--- src/rtl/spm_pkg.sv ---
// Shared definitions for the SPM memory arbiter: default widths and FSM encoding.
package spm_pkg;

    localparam int unsigned DEF_WORD_SIZE = 8;
    localparam int unsigned DEF_ADDR_SIZE = 8;

    typedef enum logic [1:0] {
        S_IDLE = 2'd0,
        S_ACC  = 2'd1,
        S_ACK  = 2'd2
    } state_t;

endpackage

--- src/rtl/spm_rr_pick.sv ---
// Two-way round-robin picker: on a tie the port not equal to 'last' wins.
module spm_rr_pick (
    input  logic req0,
    input  logic req1,
    input  logic last,
    output logic valid,
    output logic winner
);

    always_comb begin
        valid  = req0 | req1;
        winner = 1'b0;
        if (req0 && req1) begin
            winner = ~last;
        end else if (req1) begin
            winner = 1'b1;
        end
    end

endmodule

--- src/rtl/spm_mem_arbiter.sv ---
// Two-port req/ack arbiter in front of the single-port SPM SRAM.
// Optional locked bursts are compiled in with ARB_LOCK_EN.
module spm_mem_arbiter
    import spm_pkg::*;
#(
    parameter int unsigned WORD_SIZE = DEF_WORD_SIZE,
    parameter int unsigned ADDR_SIZE = DEF_ADDR_SIZE
`ifdef ARB_LOCK_EN
    ,
    parameter int unsigned MAX_BURST = 4
`endif
) (
    input  logic                 clk,
    input  logic                 rst,
    input  logic                 req0,
    input  logic                 req1,
    input  logic                 we0,
    input  logic                 we1,
    input  logic [ADDR_SIZE-1:0] addr0,
    input  logic [ADDR_SIZE-1:0] addr1,
    input  logic [WORD_SIZE-1:0] wdata0,
    input  logic [WORD_SIZE-1:0] wdata1,
`ifdef ARB_LOCK_EN
    input  logic                 lock0,
    input  logic                 lock1,
`endif
    output logic                 ack0,
    output logic                 ack1,
    output logic [WORD_SIZE-1:0] rdata,
    output logic [ADDR_SIZE-1:0] mem_addr,
    output logic [WORD_SIZE-1:0] mem_wdata,
    output logic                 mem_write,
    input  logic [WORD_SIZE-1:0] mem_rdata,
    output logic                 busy,
    output logic                 grant
);

    state_t                 state;
    state_t                 state_nxt;
    logic                   pick_valid;
    logic                   pick_winner;
    logic                   sel_we;
    logic [ADDR_SIZE-1:0]   sel_addr;
    logic [WORD_SIZE-1:0]   sel_wdata;
    logic                   cont;
    logic                   ack0_nxt;
    logic                   ack1_nxt;
    logic                   grant_nxt;
    logic [WORD_SIZE-1:0]   rdata_nxt;

    spm_rr_pick u_pick (
        .req0   (req0),
        .req1   (req1),
        .last   (grant),
        .valid  (pick_valid),
        .winner (pick_winner)
    );

    // Fields of the granted requester
    assign sel_we    = grant ? we1    : we0;
    assign sel_addr  = grant ? addr1  : addr0;
    assign sel_wdata = grant ? wdata1 : wdata0;

`ifdef ARB_LOCK_EN
    localparam int unsigned BW = (MAX_BURST > 1) ? $clog2(MAX_BURST) : 1;

    logic [BW-1:0] burst_cnt;
    logic [BW-1:0] burst_cnt_nxt;
    logic          sel_req;
    logic          sel_lock;

    assign sel_req  = grant ? req1  : req0;
    assign sel_lock = grant ? lock1 : lock0;
    assign cont     = sel_lock && sel_req && (burst_cnt < BW'(MAX_BURST - 1));
`else
    assign cont = 1'b0;
`endif

    always_ff @(posedge clk or posedge rst) begin
        if (rst) begin
            state <= S_IDLE;
        end else begin
            state <= state_nxt;
        end
    end

    always_comb begin
        state_nxt = state;
        case (state)
            S_IDLE:  if (pick_valid) state_nxt = S_ACC;
            S_ACC:   state_nxt = S_ACK;
            S_ACK:   state_nxt = cont ? S_ACC : S_IDLE;
            default: state_nxt = S_IDLE;
        endcase
    end

    // Memory nets are decoded from state so a locked follow-on access sees the
    // requester's freshly updated fields.
    always_comb begin
        mem_addr  = '0;
        mem_wdata = '0;
        mem_write = 1'b0;
        ack0_nxt  = 1'b0;
        ack1_nxt  = 1'b0;
        grant_nxt = grant;
        rdata_nxt = rdata;
`ifdef ARB_LOCK_EN
        burst_cnt_nxt = burst_cnt;
`endif
        case (state)
            S_IDLE: begin
                if (pick_valid) grant_nxt = pick_winner;
            end
            S_ACC: begin
                mem_addr  = sel_addr;
                mem_wdata = sel_wdata;
                mem_write = sel_we;
                rdata_nxt = sel_we ? sel_wdata : mem_rdata;
                ack0_nxt  = ~grant;
                ack1_nxt  = grant;
            end
            S_ACK: begin
`ifdef ARB_LOCK_EN
                burst_cnt_nxt = cont ? burst_cnt + BW'(1) : '0;
`endif
            end
            default: ;
        endcase
    end

    always_ff @(posedge clk or posedge rst) begin
        if (rst) begin
            ack0  <= 1'b0;
            ack1  <= 1'b0;
            rdata <= '0;
            busy  <= 1'b0;
            grant <= 1'b1;
`ifdef ARB_LOCK_EN
            burst_cnt <= '0;
`endif
        end else begin
            ack0  <= ack0_nxt;
            ack1  <= ack1_nxt;
            rdata <= rdata_nxt;
            busy  <= (state_nxt != S_IDLE);
            grant <= grant_nxt;
`ifdef ARB_LOCK_EN
            burst_cnt <= burst_cnt_nxt;
`endif
        end
    end

endmodule

--- config.mk ---
export PLATFORM = ihp-sg13g2
export DESIGN_NAME = spm_mem_arbiter
export DESIGN_NICKNAME = d
export VERILOG_FILES = /design/src/rtl/spm_pkg.sv /design/src/rtl/spm_rr_pick.sv /design/src/rtl/spm_mem_arbiter.sv
export SDC_FILE = /design/constraint.sdc
export NUM_CORES = 1
export LEC_CHECK = 0
export BUFFER_PORTS_ARGS = -buffer_cell sg13g2_buf_1
export CAP_MARGIN = 20
export CORE_UTILIZATION = 40
export CTS_BUF_LIST = sg13g2_buf_4
export DETAILED_ROUTE_END_ITERATION = 6
export GPL_TIMING_DRIVEN = 0
export PLACE_DENSITY = 0.8
export SYNTH_ARGS = -nofsm -noshare
export SYNTH_HDL_FRONTEND = slang
export SYNTH_SLANG_ARGS = --single-unit
--- constraint.sdc ---
create_clock -name clk -period 0.8 [get_ports clk]
set_input_delay 0.12 -clock clk [delete_from_list [all_inputs] [get_ports clk]]
set_output_delay 0.12 -clock clk [all_outputs]
set_load 0.05 [all_outputs]
==> implementation parameters, run 1 <==
Parameter                              Value

Setup path
  Setup crit start kind ... flop
  Maximum fanout count along the critical path ... 7
  Critical path type ... reg2out
  Required time worst endpoint ... 0.68 ns
  FF-to-FF End ... rdata[7]
  Worst path arrival time ... 1.09 ns
  Startpoint of the lowest-slack register-to-register path ... state[1]
  Kind of end point of the critical path ... primary output
  Register-to-register setup slack ... -0.32 ns
  Register-to-Register Path Depth ... 10

STA
  Final hold violations ... 0
  Number of pins with negative max-slew slack in the final report ... 0
  Number of max-fanout violations in the final report ... 0
  Crit path time final ... 1.211 ns
  Max Clock Freq ... 826.0 MHz
  Unrepaired setup endpoints after global routing ... yes
  Transition time at the pin with the least slew margin ... 0.2432 ns
  Count of final setup violators ... 28
  Worst slack on hold paths ... 0.1713 ns
  Max-slew headroom at the worst pin ... 90.30%
  Least setup slack across all paths after layout ... -0.4106 ns
  Final worst clock skew ... 0.003312 ns
  Fin crit share ... 151.3%

Synth
  Total of warnings raised by yosys ... 1
  Synth top area share ... 40.56%
  Share of synthesized area occupied by flip-flops and latches ... 40.56%
  Syn Area/Cell ... 14.45 µm²
  Most area-hungry cell type in the Yosys netlist ... sg13g2_dfrbpq_1
  Commonest cells in the netlist ... 24 x sg13g2_nand2_1, 17 x sg13g2_nand3_1, 14 x sg13g2_dfrbpq_1
  Area of the mapped netlist ... 1691 µm²
  Synthesized instance count ... 117
  Main synth FF type ... sg13g2_dfrbpq_1
  Synth area leaders ... sg13g2_dfrbpq_1 41%, sg13g2_nand2_1 10%, sg13g2_mux2_1 9.7%
  Library cells used by synthesis ... 17
  Most instantiated library cell after synthesis ... sg13g2_nand2_1
  Synth Net Count ... 163
  Number of synthesized register bits ... 14

Pwr
  Total net switching power ... 2.617 mW
  Logic gate share of total power ... 72.5%
  Leakage power figure ... 80.15 nW
  Power density relative to cell area ... 1973 nW/µm²
  Sequential power share ... 23.0%
  Switching power as a share of total power ... 39.20%
  Clk pwr share ... 4.5%
  Power, Total ... 6.674 mW
  Internal power component ... 4.058 mW
  Maximum VDD drop ... 24800 µV

Route
  Metal2 Routed Length ... 4.138 mm
  Sum of Metal3 wire segment lengths after detailed routing ... 2.679 mm
  Total wirelength of the detailed-routed design ... 7.736 mm
  Per-cell via count in the routed design ... 5.934
  Antenna Violating Nets Remaining ... 0
  DRT iter0 DRCs ... 192
  Number of search-and-repair iterations in the first detailed-routing pass ... 4
  Number of remaining DRC errors ... 0
  WL per Instance ... 34.23 µm
  Total number of vias ... 1341
  Length of routed Metal4 wiring ... 918 µm
  Top routing layer used ... Metal4

Finish
  Ratio of cells with drive above 1 in the final layout ... 31.42%
  Post-route non-filler standard cell count ... 226
  Footprint of the multi-input gates ... 890.9 µm²
  N_diodes ... 0
  Layout-stage area growth over the synthesis result ... 100.0%
  Area of all sequential standard cells ... 689.5 µm²
  Non-Filler Cell Area, Final ... 3382 µm²
  Net count of the finished layout ... 274
  Number of fill cells ... 123

Clocking
  Clock buffers created by TritonCTS ... 3
  TritonCTS Sinks ... 14
  Maximum level of the CTS H-tree ... 1
  Clock Pin Slew Worst Setup and Hold Paths ... 0.06 ns
  Clock buffer depth ... 2
  Number of buffers added to fix hold violations after cts ... 0
  Clock tree from TritonCTS ... done
  CTS Root Buffer Type ... sg13g2_buf_4
  Skew-Pair Late Insertion Delay ... 0.18 ns

Die
  Well-tap cell count ... 0
  Core Footprint ... 3890 µm²
  Starting utilization of the core area ... 43.47%
  Die outline area ... 10000 µm²
  Ports placed on the boundary ... 75
  Horiz. Die Dim ... 100.0 µm
  Rows ... 16
  Chip Height ... 100.0 µm

Placed design
  Setup Slack @ Placement ... -0.6908 ns
  Number of input and output port buffers inserted ... 74
  Dpl cell area ... 2404 µm²
  Gpl congestion ... 0.5805
  Post-DP HPWL ... 4.159 mm
  Cells after DPL ... 202

Worst hold path
  Worst min-delay path startpoint ... req1
  Endpoint with the worst hold slack ... state[0]
  Hold Path Class ... in2reg
  Hold path depth ... 3

Flow run
  Number of maximum-capacitance violations ... 0

Status
  Run status ... finished, violations left
  Violated checks ... setup timing

GRT
  Total grt overflow ... 0
  Wire length of the first global-routing pass ... 10.12 mm
  Antenna violations before repair ... 0
  Via count of the first global-routing pass ... 1249
  Overall global routing resource usage ... 9.788%
  Maximum number of pins on one net before global-route repair ... 9
-- final cells by class --
type	count	share of cell area, %
Buffer	7	6.545
Clock buffer	3	1.288
Inverter	11	2.200
Multi-Input combinational cell	84	26.34
Sequential cell	14	20.39
Timing Repair Buffer	107	43.24
-- flip-flops by register name, summed over array words and instances, names as in the netlist --
signal  flops
state       2
rdata       8
ack1        1
grant       1
busy        1
ack0        1
-- cells in the final DEF (no fill, tap or decap), types with 2 or more instances in the layout --
cell type	netlist	routed
sg13g2_and2_2	0	9
sg13g2_buf_8	2	28
sg13g2_dfrbpq_2	0	2
sg13g2_nor2b_1	2	2
sg13g2_inv_1	10	9
sg13g2_a21oi_2	0	8
sg13g2_mux2_1	9	9
sg13g2_nor2_1	4	3
sg13g2_nand2_1	24	24
sg13g2_buf_2	1	6
sg13g2_or3_1	8	8
sg13g2_buf_16	0	10
sg13g2_dfrbpq_1	14	12
sg13g2_buf_1	1	69
sg13g2_nand3_1	17	17
sg13g2_buf_4	4	4
-- repair_timing --
item | 4_1_cts | 5_1_grt
pin swaps | 3 | 3
setup buffers | 22 | 5
endpoints found under the setup margin | 29 | 28
resized for setup | 100 | 18
-- through the flow --
stage	utilization (%)	setup TNS, ns
after CTS	84.28	-7.105
after floorplan	-	-0.1807
final	86.94	-8.595
after global routing	86.94	-9.571
after global placement	59.75	-2.542
after detailed placement	61.80	-13.55
-- routing by layer --
layer	up-vias	global-route usage, %
Metal1	609	-
Metal2	635	29.52
Metal3	97	11.54
Metal4	0	0.4480
Metal5	-	0
-- worst max path at each step --
stage               startpoint  depth (start not counted)           to
floorplan                grant                          5     rdata[4]
global placement         grant                          5    mem_write
detailed placement    state[1]                          9  mem_addr[3]
CTS                   state[1]                          8  mem_addr[0]
global route          state[1]                          8  mem_addr[0]
finish                state[1]                          8  mem_addr[0]
-- cells by family (layout without fill, tap and decap cells) --
group                  after synthesis  after routing  share of synthesized area, %
AOI/OAI and AO/OA                    9              9                         4.828
and+or+nand+nor                     66             66                         34.12
muxes                                9              9                         9.657
DFF                                 14             14                         40.56
buffers and inverters               19            128                         10.84
-- worst max-delay path, cell delays in order, from the launching register on --
cell and delay [ns]:
sg13g2_dfrbpq_1 0.20, sg13g2_nand2b_2 0.13, sg13g2_buf_8 0.10, sg13g2_buf_16 0.07, sg13g2_buf_16 0.07, sg13g2_buf_16 0.07
sg13g2_buf_16 0.07, sg13g2_a21oi_2 0.09, sg13g2_buf_8 0.11
-- power groups by stage --
stage	Combinational, mW	Clock, mW	Sequential, mW
6_report	4.84	0.300	1.54
5_1_grt	5.03	0.320	1.55
4_1_cts	4.41	0.284	1.51
3_5_place_dp	2.75	0	1.52
3_3_place_gp	2.62	0	1.51
2_1_floorplan	1.71	0	1.91
Note: power is estimated with default switching activity, not from simulation.
==> run 2, diff against run 1 <==
Settings changed: ABC_AREA set to 1, CORE_UTILIZATION 40 to 41.
==> run 2 against run 1 <==
The run still ends with setup timing unresolved. Clock skew rose by 0.0015 ns. Critical endpoint is now mem_addr[4]. Largest cell class unchanged. Area after synthesis rose by 7.0%. Global-route usage fell by 0.55 points. Combinational power shrank 8.3%. Highest routed layer is now Metal5. Clock power shrank 5%. Core utilization is 6.3 points lower. Setup slack improved by 0.044 ns.
==> implementation parameters, run 2 <==
Parameter                              Value

Setup path
  Startpoint of the lowest-slack register-to-register path ... grant
  Maximum cell stage delay along the critical path ... 0.19 ns
  FF-to-FF End ... rdata[5]
  Crit path top cell by count ... sg13g2_buf_8
  Slowest library cell on the worst path ... sg13g2_dfrbpq_1
  Number of buffers and inverters on the critical path ... 4
  Register-to-register setup slack ... -0.25 ns
  Origin of the worst setup path ... state[0]
  Cell class contributing the biggest share of worst-path delay ... buffers and inverters
  Kind of end point of the critical path ... primary output
  Maximum fanout count along the critical path ... 8
  Register-to-Register Path Depth ... 10
  Required time worst endpoint ... 0.68 ns
  Crit path cell chain ... inv_2 > nor2_2 > buf_8 > nand2_2 > buf_8 > o21ai_1 > buf_4
  Worst path arrival time ... 1.05 ns
  Critical path type ... reg2out
  Setup crit start kind ... flop

STA
  Number of pins with negative max-slew slack in the final report ... 0
  Max-slew headroom at the worst pin ... 91.03%
  Transition time at the pin with the least slew margin ... 0.2249 ns
  Unrepaired setup endpoints after global routing ... yes
  Final hold violations ... 0
  Least setup slack across all paths after layout ... -0.3670 ns
  Worst slack on hold paths ... 0.1632 ns
  Max Clock Freq ... 856.9 MHz
  Count of final setup violators ... 27
  Setup Total Neg Slack ... -6.427 ns
  Fin crit share ... 145.9%
  Number of max-fanout violations in the final report ... 0
  Final worst clock skew ... 0.004824 ns
  Crit path time final ... 1.167 ns

Finish
  Top library cells by usage in the layout, fill and taps aside ... 89 x sg13g2_buf_1, 37 x sg13g2_inv_1, 31 x sg13g2_nand2_2, 30 x sg13g2_nand2_1, 19 x sg13g2_buf_8
  Layout-stage area growth over the synthesis result ... 88.47%
  N_diodes ... 0
  Flip-flop count of the largest register after layout ... 8
  Post-route non-filler standard cell count ... 282
  Most common cell after layout, fill and taps aside ... sg13g2_buf_1
  Net count of the finished layout ... 329
  Post-Route Utilization ... 80.68%
  Register with the highest flop count ... rdata
  Non-Filler Cell Area, Final ... 3409 µm²
  Ratio of cells with drive above 1 in the final layout ... 29.79%
  Largest registers ... rdata x8, state x2

Placed design
  Number of input and output port buffers inserted ... 74
  Setup Slack @ Placement ... -0.3704 ns
  Cells after DPL ... 243
  Dpl cell area ... 2477 µm²
  Gpl congestion ... 0.6368
  Post-DP HPWL ... 4.265 mm

Clocking
  TritonCTS Sinks ... 14
  Clock tree from TritonCTS ... done
  CTS Root Buffer Type ... sg13g2_buf_4
  Clock Pin Slew Worst Setup and Hold Paths ... 0.05 ns
  Clock buffers created by TritonCTS ... 3
  Clock buffer depth ... 2
  Maximum level of the CTS H-tree ... 1
  Skew-Pair Late Insertion Delay ... 0.18 ns

GRT
  Overall global routing resource usage ... 9.240%
  Antenna violations before repair ... 0
  Total grt overflow ... 0
  Maximum number of pins on one net before global-route repair ... 9
  Via count of the first global-routing pass ... 1510
  Wire length of the first global-routing pass ... 10.33 mm

Worst hold path
  Hold path depth ... 3
  Worst min-delay path startpoint ... req1
  Hold Path Class ... in2reg
  Endpoint with the worst hold slack ... state[0]

Synth
  Syn Area/Cell ... 11.45 µm²
  Synthesized instance count ... 158
  Commonest cells in the netlist ... 57 x sg13g2_nand2_1, 36 x sg13g2_inv_1, 16 x sg13g2_nand3_1
  Most area-hungry cell type in the Yosys netlist ... sg13g2_dfrbpq_1
  Total of warnings raised by yosys ... 1
  Share of synthesized area occupied by flip-flops and latches ... 37.91%
  Synth Net Count ... 204
  Synth area leaders ... sg13g2_dfrbpq_1 38%, sg13g2_nand2_1 23%, sg13g2_inv_1 11%
  Synth top area share ... 37.91%
  Number of synthesized register bits ... 14
  Area of the mapped netlist ... 1809 µm²
  Library cells used by synthesis ... 16
  Most instantiated library cell after synthesis ... sg13g2_nand2_1
  Main synth FF type ... sg13g2_dfrbpq_1

Die
  Core Footprint ... 4226 µm²
  Horiz. Die Dim ... 101.4 µm
  Starting utilization of the core area ... 42.81%
  Chip Height ... 101.4 µm
  Die outline area ... 10290 µm²
  Ports placed on the boundary ... 75
  Rows ... 17
  Well-tap cell count ... 0

Pwr
  Leakage power figure ... 98.06 nW
  Power, Total ... 6.255 mW
  Power density relative to cell area ... 1835 nW/µm²
  Maximum VDD drop ... 17790 µV

Status
  Violated checks ... setup timing
  Run status ... finished, violations left

Route
  Per-cell via count in the routed design ... 5.344
  Antenna Violating Nets Remaining ... 0
  Total number of vias ... 1507
  Number of search-and-repair iterations in the first detailed-routing pass ... 4
  Total wirelength of the detailed-routed design ... 7.040 mm
  WL per Instance ... 24.96 µm
  Number of remaining DRC errors ... 0
  DRT iter0 DRCs ... 148

Flow run
  Number of maximum-capacitance violations ... 0
[run 2: routing by layer]
metal | wire, µm | global-route usage (%) | up-vias
Metal5 | 12 | 0 | -
Metal4 | 687 | 0.8455 | 4
Metal3 | 2888 | 12.73 | 103
Metal2 | 3451 | 25.27 | 674
Metal1 | - | - | 726
[run 2: worst min-delay path, stage by stage]
cell,delay [ns]
sg13g2_buf_1,0.05
sg13g2_inv_1,0.04
sg13g2_a21oi_1,0.08
[run 2: cell type report]
| class | instances | area, µm² |
|---|---|---|
| Buffer | 3 | 92.53 |
| Clock buffer | 3 | 43.55 |
| Clock inverter | 1 | 5.443 |
| Fill cell | 127 | 816.5 |
| Inverter | 39 | 225.0 |
| Multi-Input combinational cell | 101 | 941.7 |
| Sequential cell | 14 | 687.7 |
| Timing Repair Buffer | 121 | 1413 |
[run 2: kinds of logic (layout without fill, tap and decap cells)]
group                  count (synthesis)  after routing  synth area share (%)
AO/OA/AOI/OAI                         12             12                 6.018
AND/OR/NAND/NOR                       89             89                 38.72
buffers and inverters                 43            167                 17.35
flip-flops                            14             14                 37.91
[run 2: worst max path at each step]
stage,to,depth (start not counted)
after global placement,mem_addr[1],7
after floorplan,mem_addr[0],5
final,mem_addr[4],7
after detailed placement,mem_write,6
after global routing,mem_addr[3],7
after CTS,mem_addr[3],7
[run 2: power by group]
| group | switching (mW) | internal, mW |
|---|---|---|
| logic | 2.43 | 2.02 |
| clock network | 0.143 | 0.142 |
| registers | 0.106 | 1.42 |
[run 2: timing repair]
action | 4_1_cts | 5_1_grt
setup buffers | 33 | 14
hold buffers | 0 | 0
resized for setup | 102 | 10
endpoints found under the setup margin | 28 | 28
pin swaps | 22 | 10
